==> src/rtl/valid_delay_line.sv <==
// DEPTH-stage register pipeline carrying a valid bit alongside WIDTH-bit data.
// Supports global stall, bubble-clearing flush, and a live occupancy count.
module valid_delay_line #(
  parameter int                 WIDTH       = 8,
  parameter int                 DEPTH       = 4,
  parameter logic [WIDTH-1:0]   RESET_VALUE = '0
) (
  input  logic                       clk,
  input  logic                       reset,
  input  logic                       enable,
  input  logic                       flush,
  input  logic [WIDTH-1:0]           in,
  input  logic                       in_valid,
  output logic [WIDTH-1:0]           out,
  output logic                       out_valid,
  output logic [$clog2(DEPTH+1)-1:0] occupancy
);

  localparam int OCC_W = $clog2(DEPTH + 1);

  logic [WIDTH-1:0] data_reg [DEPTH];
  logic [DEPTH-1:0] valid_reg;
  logic [WIDTH-1:0] data_next [DEPTH];
  logic [DEPTH-1:0] valid_next;

  generate
    for (genvar gi = 0; gi < DEPTH; gi++) begin : g_stage
      if (gi == 0) begin : g_head
        assign data_next[gi]  = in;
        assign valid_next[gi] = in_valid;
      end else begin : g_body
        assign data_next[gi]  = data_reg[gi-1];
        assign valid_next[gi] = valid_reg[gi-1];
      end

      // Flush clears only the valid bits; data is left in place as don't-care.
      always_ff @(posedge clk) begin
        if (reset) begin
          data_reg[gi]  <= RESET_VALUE;
          valid_reg[gi] <= 1'b0;
        end else if (flush) begin
          valid_reg[gi] <= 1'b0;
        end else if (enable) begin
          data_reg[gi]  <= data_next[gi];
          valid_reg[gi] <= valid_next[gi];
        end
      end
    end
  endgenerate

  // Occupancy depends only on registered valid bits, so no input reaches it combinationally.
  always_comb begin
    occupancy = '0;
    for (int i = 0; i < DEPTH; i++) begin
      occupancy = occupancy + OCC_W'(valid_reg[i]);
    end
  end

  assign out       = data_reg[DEPTH-1];
  assign out_valid = valid_reg[DEPTH-1];

endmodule

==> config.mk <==
export PLATFORM = ihp-sg13g2
export DESIGN_NAME = valid_delay_line
export DESIGN_NICKNAME = d
export VERILOG_FILES = /design/src/rtl/valid_delay_line.sv
export SDC_FILE = /design/constraint.sdc
export NUM_CORES = 1
export LEC_CHECK = 0
export ABC_AREA = 1
export BUFFER_PORTS_ARGS = -buffer_cell sg13g2_buf_2
export CORE_ASPECT_RATIO = 1.1
export CORE_UTILIZATION = 56
export DETAILED_ROUTE_END_ITERATION = 7
export GPL_TIMING_DRIVEN = 0
export PLACE_DENSITY = 0.81
export RECOVER_POWER = 25
export SKIP_LAST_GASP = 1
export SLEW_MARGIN = 20
export SYNTH_ARGS = -nofsm -noshare
export SYNTH_HDL_FRONTEND = slang
export SYNTH_SLANG_ARGS = --single-unit
==> constraint.sdc <==
create_clock -name clk -period 0.8 [get_ports clk]
set_input_delay 0.12 -clock clk [delete_from_list [all_inputs] [get_ports clk]]
set_output_delay 0.12 -clock clk [all_outputs]
set_load 0.05 [all_outputs]
# Yosys cells after proc, flatten, opt, wreduce, memory -nomap -nowiden
# Memory sizes are Yosys's and may differ from the RTL's.
# Index checks and enable logic that the tools add are counted.
# classes
n_reduce_logical	1
magnitude_cmp	0
add_sub_neg	3
multipliers	0
bitwise_logic	4
shift	0
div	0
eq_ne	0
muxes	10
# op_table
op	count
two-way mux 8 bit	4
two-way mux 1 bit	6
OR 1 bit	4
adder 2 x 1 -> 3 bit	1
adder 3 x 1 -> 3 bit	1
adder 1 x 1 -> 2 bit	1
OR reduction 2 bit	1
# totals
latch_bits	0
mem_bits_ro	0
n_memories	1
ram_bits	32
inputBits	13
regBits	4
# memory_table
name	depth	width	rd	rd_clocked_by_memory_dff	write_ports	line_no	text
data_reg	4	8	4	0	4	21	logic [WIDTH-1:0] data_reg [DEPTH];

# Logic depth before layout (Yosys ltp)
# Gate-level depths: netlist of run 1.
# depth
word_depth	5
depth_mapped	6
depth_no_buf	6

# Least setup slack after synthesis of run 1
# No wires, ideal clock.
# synth_path
path_kind	register to output
startpoint	register valid_reg[3] (netlist: out_valid)
endpoint	output port occupancy[1]
required_time_ns	0.680
stages_incl_launch_ff	4
t_arrival_ns	1.576
n_path_buf	0
setup_slack_ns	-0.896
cell_sequence	dfrbpq_1 > inv_1 > nor4_1 > a21oi_1
# synth_between
elab_chain_len	1
# synth_rtl
item	line_no	text
start: declaration	22	logic [DEPTH-1:0] valid_reg;
start signal: indexed assignment	45	valid_reg[gi] <= valid_next[gi];
adder 3 x 1 -> 3 bit	55	occupancy = occupancy + OCC_W'(valid_reg[i]);
end: declaration	16	output logic [$clog2(DEPTH+1)-1:0] occupancy
# No other way between the ends.

# Worst setup path after layout of run 1
# layout_path
startpoint	register valid_reg[3] (netlist: out_valid)
endpoint	output port occupancy[0]
# The elaborated chain is that of the path after synthesis.

==> reports/summary.txt, run 1 <==
Ys Warns - 1
Cells after synthesis - 168
Drt first pass iters - 4
Overall die width - 104 µm
HP Class - in2reg
First-pass GRT wire length - 8070 µm
Max-fanout violation count - 0
IO Count - 25
CTS Root Cell - buf_4
Worst-path fanout max - 3
Fin crit share - 139%
Synth Flop Type - dfrbpq_1
Top cells by area, synth - dfrbpq_1 60%, o21ai_1 11%, inv_1 6.9%
Vias/cell - 4.95
Startpoint Class - register
Leak - 0.0973 µW
Initial antenna violation count - 0
Post-route design area - 3790 µm²
Clock Latency Late Sink - 0.22 ns
Slew @ Worst Pin - 0.237 ns
Die Ht - 111 µm
Rows - 19
Routed wire per std cell - 19.6 µm
Area Overhead vs Synth - 29.8%
Largest net degree at the start of global routing - 9
Syn_area_per_cell - 17.4 µm²
All-Layer GR Usage - 6.64%
Failing checks - setup timing
Post-detail-place hpwl - 3580 µm
Placer congestion estimate - 0.464
Fill count - 190
CP max-delay cell - dfrbpq_2
CP dominant cell by count - nand2_2
Worst slew margin - 90.6%
Critical path required time - 0.68 ns
Post-Route WL - 4980 µm
Total gr overflow - 0
Final Hold Violating Endpoints - 0
Mapped Area - 2920 µm²
# H-tree levels - 3
Hold Startpoint - in[3]
Antenna diodes - 0
Pre-CTS WS - -0.531 ns
Critical Path Start - out_valid
Max-slew violation count - 0
Top-count cell post-synth - inv_1
Final net count - 265
DRT antenna net count - 0
P per Cell Area - 944 nW/µm²
Tapcells - 0
WP data arrival - 0.99 ns
IO buf count - 24
Core area - 4900 µm²
TritonCTS buffer count - 9
CTS Sinks - 36
Minimum clock period after layout - 1.11 ns
Final setup viols - 27
Status - finished with violations
Placed cell area - 3470 µm²
Yosys top cell by area - dfrbpq_1
Synthesized flop and latch total - 36
RSZ-0062 raised after global routing - true
Setup crit end kind - output pin
Hold buffers post-CTS - 0
Largest register FFs - 32
Iteration-0 DRC count of the detailed router - 87
FF-to-FF Start - valid_next[1]
Critical path, cell by cell - inv_4, nand2_2, nand2_2, nand2_2, nand3_1, nor2b_2, buf_8
Area of the multi-input gates - 797 µm²
Synth top cells by count - 37 x inv_1, 36 x dfrbpq_1, 36 x o21ai_1, 24 x nand2_1, 12 x nand2_2
Crit path largest cell delay - 0.22 ns
Top-area cell type share of the netlist area - 60.4%
Setup Skew - 0.00220 ns
Die area - 11500 µm²
Clock slew at reported path FFs - 0.04 ns
Synth cell types - 16
# DRC - 0
Crit path kind - reg2out
Share of cells above drive strength 1 - 29.5%
Final worst slack - -0.311 ns
Initial Util - 59.7%
Seq/Total Area, Yosys - 60.4%
Maximum vdd drop - 13600 µV
F_max - 900 MHz
Number of max-cap violations - 0
CTS tree - built
Total power - 3580 µW
Total number of vias - 1258
CTS max path bufs - 2
Total area of sequential cells - 1770 µm²
Vias in the first global route - 1286
==> worst paths after layout <==
| check | end | cells after the start | slack (ns) |
|---|---|---|---|
| worst max-delay path | occupancy[0] | 7 | -0.31 |
| worst min-delay path | data_reg[0][3] | 3 | 0.07 |
| worst max register to register | valid_next[2] | 3 | 0.22 |
| worst min register to register | data_reg[3][3] | 2 | 0.29 |
==> per-stage QoR <==
| stage | hold WS (ns) | instances | setup TNS, ns | utilization [%] |
|---|---|---|---|---|
| finish | 0.0711 | 254 | -2.58 | 77.5 |
| global route | 0.0592 | 254 | -4.35 | 77.5 |
| CTS | 0.0641 | 254 | -0.822 | 77.2 |
| detailed placement | 0.282 | 234 | -13.23 | 71.0 |
| global placement | 0.275 | 227 | -0.240 | 69.9 |
| floorplan | 0.217 | 203 | -0.455 | - |
==> routing by layer <==
metal | vias up | routed length [µm] | share of wire (%) | track usage [%]
Metal5 | - | 0 | 0 | 0
Metal4 | 0 | 223 | 4.5 | 0.677
Metal3 | 34 | 1740 | 35 | 8.16
Metal1 | 680 | - | - | -
Metal2 | 544 | 3010 | 60 | 19.3
==> report_power, final <==
part	switching, µW	total, µW	internal [µW]
combinational	133	237	105
clock	417	844	427
sequential	18.0	2500	2480
total	568	3580	3010
==> cell families after synthesis <==
kind of cell | Yosys count | share of synthesized area, %
AOI/OAI and AO/OA | 42 | 13.0
buffers and inverters | 45 | 13.2
DFF | 36 | 60.4
other | 1 | 0.248
and+or+nand+nor | 44 | 13.2
==> critical path: cells and delay by family (launching register included) <==
kind                   cells  cell delay, ns
and+or+nand+nor            5            0.44
DFF                        1            0.22
buffers and inverters      2            0.12
==> timing repair <==
action                     4_1_cts  5_1_grt
resized for setup               25        3
setup endpoints to repair       32       25
pin swaps                        5        8
setup buffers                    7        1
==> layout by cell type, fill, tap and decap left out, types with 2 or more instances in the layout <==
master,count
dfrbpq_1,34
dfrbpq_2,2
inv_4,3
tiehi,36
buf_8,9
nand2_2,16
a21oi_1,5
buf_1,5
nand2_1,20
inv_1,39
o21ai_1,36
nand3_1,2
buf_2,29
buf_4,9
==> area by class of cell <==
cell class / count / area share [%]
Clock buffer: 9 / 3.44
Timing Repair Buffer: 39 / 11.6
Sequential cell: 36 / 46.6
Buffer: 5 / 3.11
Inverter: 39 / 6.79
Multi-Input combinational cell: 86 / 21.0
Clock inverter: 4 / 0.574
Tie cell: 36 / 6.89
Note: power is estimated with default switching activity, not from simulation.
==> run 2: changes to the inputs <==
--- a/config.mk
+++ b/config.mk
@@ -8,11 +8,10 @@
 export ABC_AREA = 1
 export BUFFER_PORTS_ARGS = -buffer_cell sg13g2_buf_2
 export CORE_ASPECT_RATIO = 1.1
-export CORE_UTILIZATION = 56
+export CORE_UTILIZATION = 39
 export DETAILED_ROUTE_END_ITERATION = 7
 export GPL_TIMING_DRIVEN = 0
-export PLACE_DENSITY = 0.81
-export RECOVER_POWER = 25
+export RECOVER_POWER = 100
 export SKIP_LAST_GASP = 1
 export SLEW_MARGIN = 20
 export SYNTH_ARGS = -nofsm -noshare
==> run 2 against run 1 <==
Effect of this change:
- the run still ends with setup timing unresolved
- utilization shrank 24 points
- sequential power barely moved
- clock-buffer cell count unchanged
- largest cell class unchanged
==> reports/summary.txt, run 2 (synthesized netlist as in run 1, its figures left out) <==
CTS tree - built
WL Metal3 - 1670 µm
WP data arrival - 0.96 ns
Iteration-0 DRC count of the detailed router - 62
Metal4 Wirelength - 25 µm
Vias/cell - 4.55
Largest net degree at the start of global routing - 9
Final net count - 268
CTS Sinks - 36
Final worst slack - -0.284 ns
Fin crit share - 135%
Drt first pass iters - 2
Total power - 3570 µW
Initial Util - 40.9%
P per Cell Area - 942 nW/µm²
IO Count - 25
Die Ht - 126 µm
Setup crit end kind - output pin
Total gr overflow - 0
Commonest cells after routing, fill and taps aside - 40 x inv_1, 36 x o21ai_1, 36 x tiehi, 34 x dfrbpq_1, 27 x buf_2
Final Hold Violating Endpoints - 0
Overall die width - 118 µm
Post-Route WL - 4250 µm
Area Overhead vs Synth - 29.7%
Hold buffers post-CTS - 0
Total number of vias - 1170
WL Metal2 - 2550 µm
Final setup viols - 12
Initial antenna violation count - 0
Share of cells above drive strength 1 - 28.0%
Die area - 14800 µm²
Leak - 0.224 µW
Largest register FFs - 32
CP max-delay cell - dfrbpq_2
Placer congestion estimate - 0.466
Max-fanout violation count - 0
CP dominant cell by count - nand3_1
Crit path kind - reg2out
Most common cell after layout, fill and taps aside - inv_1
Startpoint Class - register
Vias in the first global route - 1296
Top Layer Used - Metal4
Clock slew at reported path FFs - 0.04 ns
Final Util - 53.1%
Critical path, cell by cell - inv_4, nand2_2, nand3_1, nand3_1, nor2b_2, buf_8
IO buf count - 24
Core area - 7140 µm²
Failing checks - setup timing
CTS Root Cell - buf_4
Tapcells - 0
# DRC - 0
Setup Skew - 0.00357 ns
F_max - 923 MHz
DRT antenna net count - 0
First-pass GRT wire length - 7340 µm
RSZ-0062 raised after global routing - true
Critical path required time - 0.68 ns
CTS max path bufs - 2
Slew @ Worst Pin - 0.193 ns
Worst-path fanout max - 3
Maximum vdd drop - 6420 µV
Crit path largest cell delay - 0.21 ns
Clock Latency Late Sink - 0.22 ns
Number of max-cap violations - 0
Minimum clock period after layout - 1.08 ns
Rows - 23
Routed wire per std cell - 16.5 µm
Post-detail-place hpwl - 2930 µm
Status - finished with violations
# H-tree levels - 3
Worst slew margin - 92.3%
HP Class - in2reg
Max-slew violation count - 0
TritonCTS buffer count - 9
Worst reg2reg setup slack - 0.21 ns
Antenna diodes - 0
All-Layer GR Usage - 4.61%
[run 2: cell types whose count changed in the layout (fill, tap and decap cells not counted), sizes merged]
cell,delta
buf,+3
[run 2: report_power, final]
group	switching, µW	internal, µW	total (µW)
clock	413	426	839
sequential	16.3	2480	2500
combinational	125	107	233
[run 2: metal layers]
| layer | vias to the layer above | track usage (%) |
|---|---|---|
| Metal5 | - | 0 |
| Metal2 | 474 | 12.8 |
| Metal4 | 0 | 0 |
| Metal1 | 690 | - |
| Metal3 | 6 | 6.50 |
[run 2: critical path: cells and delay by family, from the launching register on]
family | cells | cell delay, ns
simple gates | 4 | 0.40
flops | 1 | 0.21
buf+inv | 2 | 0.13
[run 2: timing repair]
item	4_1_cts	5_1_grt
pin swaps	4	3
endpoints found under the setup margin	29	29
gates resized for setup	19	8
setup buffers	11	1
[run 2: metrics by stage]
stage | instances | hold slack [ns] | cell area, µm² | TNS [ns] | setup WS [ns]
6_report | 257 | 0.0612 | 3790 | -0.896 | -0.284
5_1_grt | 257 | 0.0482 | 3790 | -2.27 | -0.380
4_1_cts | 258 | 0.0504 | 3800 | -0.792 | -0.259
3_5_place_dp | 234 | 0.280 | 3470 | -12.39 | -0.516
3_3_place_gp | 227 | 0.276 | 3420 | -0.425 | -0.0834
2_1_floorplan | 203 | 0.217 | 3210 | -0.455 | -0.309
[run 2: final timing paths]
path	startpoint	to	depth (start not counted)
setup reg to reg	valid_next[1]	valid_next[1]	4
hold / removal	in[2]	data_reg[0][2]	3
setup / recovery	valid_next[1]	occupancy[0]	6
hold reg to reg	data_reg[2][0]	data_reg[2][0]	2
[run 2: area by class of cell]
class,instances,area [µm²]
Buffer,6,109
Clock buffer,9,131
Clock inverter,4,21.8
Fill cell,425,3350
Inverter,39,252
Multi-Input combinational cell,86,795
Sequential cell,36,1770
Tie cell,36,261
Timing Repair Buffer,41,452
==> run 3: changes to the inputs <==
--- a/config.mk
+++ b/config.mk
@@ -5,7 +5,6 @@
 export SDC_FILE = /design/constraint.sdc
 export NUM_CORES = 1
 export LEC_CHECK = 0
-export ABC_AREA = 1
 export BUFFER_PORTS_ARGS = -buffer_cell sg13g2_buf_2
 export CORE_ASPECT_RATIO = 1.1
 export CORE_UTILIZATION = 39
==> run 3 against run 2 <==
Effect of this change:
- clock-buffer cell count increased by 3
- synthesized area is 9.9% higher
- clock power rose by 6.3%
- sequential share of layout area fell by 3.2 points
- critical path type unchanged
- critical path depth fell by 2
- combinational power shrank 11%
- global-route usage shrank 0.078 points
- cell area up 7.6%
- the flow still finishes with violations (setup timing)
- critical endpoint is now occupancy[1]
==> reports/summary.txt, run 3 <==
Initial Util - 41.2%
Ys Warns - 1
Metal4 Wirelength - 73 µm
Tapcells - 0
Top cells by area, synth - dfrbpq_1 55%, a21oi_2 14%, nand2_2 10%
Status - finished with violations
Most common cell after layout, fill and taps aside - tiehi
Slew @ Worst Pin - 0.252 ns
Leak - 0.254 µW
WL Metal3 - 1970 µm
First-pass GRT wire length - 7750 µm
Post-detail-place hpwl - 3590 µm
CTS max path bufs - 2
CTS Sinks - 36
P per Cell Area - 877 nW/µm²
Minimum clock period after layout - 0.935 ns
Placed Instances - 236
Hold buffers post-CTS - 0
Drt first pass iters - 4
DRT antenna net count - 0
# DRC - 0
Post-route insts no fill - 262
Initial antenna violation count - 0
Final setup viols - 28
Post-Route WL - 4780 µm
Critical Path Start - out_valid
Final Util - 52.3%
# H-tree levels - 3
Vias/cell - 4.79
Share of cells above drive strength 1 - 42.4%
Yosys top cell by area - dfrbpq_1
Total gr overflow - 0
TritonCTS buffer count - 9
Cells after synthesis - 168
Synthesized flop and latch total - 36
Largest net degree at the start of global routing - 9
Commonest cells after routing, fill and taps aside - 36 x tiehi, 34 x nand2_1, 32 x dfrbpq_1, 30 x nand2_2, 30 x a21oi_2
All-Layer GR Usage - 4.53%
CTS tree - built
Synth cell types - 19
HP Class - in2reg
WL Metal2 - 2740 µm
Overall die width - 122 µm
Syn_area_per_cell - 19.1 µm²
Synth Flop Type - dfrbpq_1
Final net count - 270
Die area - 15800 µm²
Number of max-cap violations - 0
Startpoint Class - register
F_max - 1070 MHz
Largest register FFs - 32
Worst reg2reg setup slack - 0.15 ns
FF-to-FF Start - out_valid
Top-count cell post-synth - dfrbpq_1
CTS Root Cell - buf_4
Critical R2R Capture - out_valid
Top-area cell type share of the netlist area - 54.9%
IO Count - 25
Clock Latency Late Sink - 0.23 ns
Die Ht - 130 µm
Crit path kind - reg2out
CP endpoint - occupancy[1]
WP data arrival - 0.81 ns
Mapped Area - 3210 µm²
Fill count - 441
Area Overhead vs Synth - 26.9%
Synth top cells by count - 36 x dfrbpq_1, 34 x nand2_1, 30 x a21oi_2, 30 x nand2_2, 7 x a21oi_1
Antenna diodes - 0
Setup Skew - 0.00608 ns
Failing checks - setup timing
TNS Setup - -1.93 ns
Final Hold Violating Endpoints - 0
Worst-path fanout max - 4
Placer congestion estimate - 0.468
Hold WS - 0.0405 ns
Routed wire per std cell - 18.3 µm
Worst slew margin - 89.9%
Max-fanout violation count - 0
Rows - 24
Vias in the first global route - 1320
Clock slew at reported path FFs - 0.04 ns
RSZ-0062 raised after global routing - true
Critical path required time - 0.68 ns
Worst Reg-to-Reg Cells - 4
Iteration-0 DRC count of the detailed router - 29
Final worst slack - -0.135 ns
Core area - 7790 µm²
Maximum vdd drop - 11300 µV
Setup crit end kind - output pin
IO buf count - 22
Total number of vias - 1255
Seq/Total Area, Yosys - 54.9%
Fin crit share - 117%
Max-slew violation count - 0
[run 3: changes by cell type after synthesis, sizes merged, moves of 2 or more]
cell   change
o21ai     -36
nor2b      +4
nor2       -2
xnor2      +2
a21oi     +31
inv       -39
buf        +6
nand2     +28
nand3      -2
nor3       +6
[run 3: worst min path at each step]
stage | slack [ns] | start | cells past startpoint | to
floorplan | 0.18 | flush | 1 | out_valid
global placement | 0.28 | data_reg[2][2] | 2 | data_reg[3][2]
detailed placement | 0.27 | reset | 2 | valid_next[3]
CTS | 0.03 | reset | 2 | valid_next[3]
global route | 0.03 | reset | 2 | valid_next[3]
finish | 0.04 | reset | 2 | valid_next[3]
[run 3: cell type report]
type	instances	area, µm²	share of cell area, %
tie cells	36	261	6.41
plain buffers	12	165	4.05
clock inverters	4	21.8	0.534
repair buffers	43	443	10.9
clock buffers	12	152	3.74
flip-flops and latches	36	1770	43.4
multi-input cells	119	1260	31.0
[run 3: metrics by stage]
step | power, µW | worst slack [ns] | instance area [µm²]
floorplan | 2640 | -0.139 | 3470
global placement | 2680 | -0.0370 | 3670
detailed placement | 2700 | -0.419 | 3750
CTS | 3610 | -0.150 | 4030
global route | 3720 | -0.199 | 4080
finish | 3580 | -0.135 | 4080
[run 3: layer usage]
metal   track usage (%)  up-vias  part of all wire (%)
Metal3             6.81       10                    41
Metal2             11.7      522                    57
Metal4                0        0                   1.5
Metal1                -      723                     -
Metal5                0        -                     0
[run 3: report_power, final]
part	internal [µW]	switching (µW)	total, µW
clock	468	423	892
sequential	2470	11.1	2480
combinational	84.6	124	208
total	3020	558	3580
[run 3: timing repair]
item	in CTS	in global routing
setup buffers	5	5
setup endpoints to repair	29	28
cloned	0	0
gates resized for setup	15	6
pin swaps	4	1
[run 3: cell families (layout without fill, tap and decap cells)]
kind of cell    Yosys count  count (layout)  share of synthesized area (%)
xor+xnor                  3               3                           1.36
simple gates             79              79                           22.3
flops                    36              36                           54.9
buf+inv                  12              71                           5.65
other cells               1              36                          0.226
compound gates           37              37                           15.5
[run 3: critical path: stages, from the launching register on]
cell and delay (ns):
dfrbpq_2 0.20, and2_1 0.10, and3_2 0.15, nor3_2 0.04, buf_8 0.09
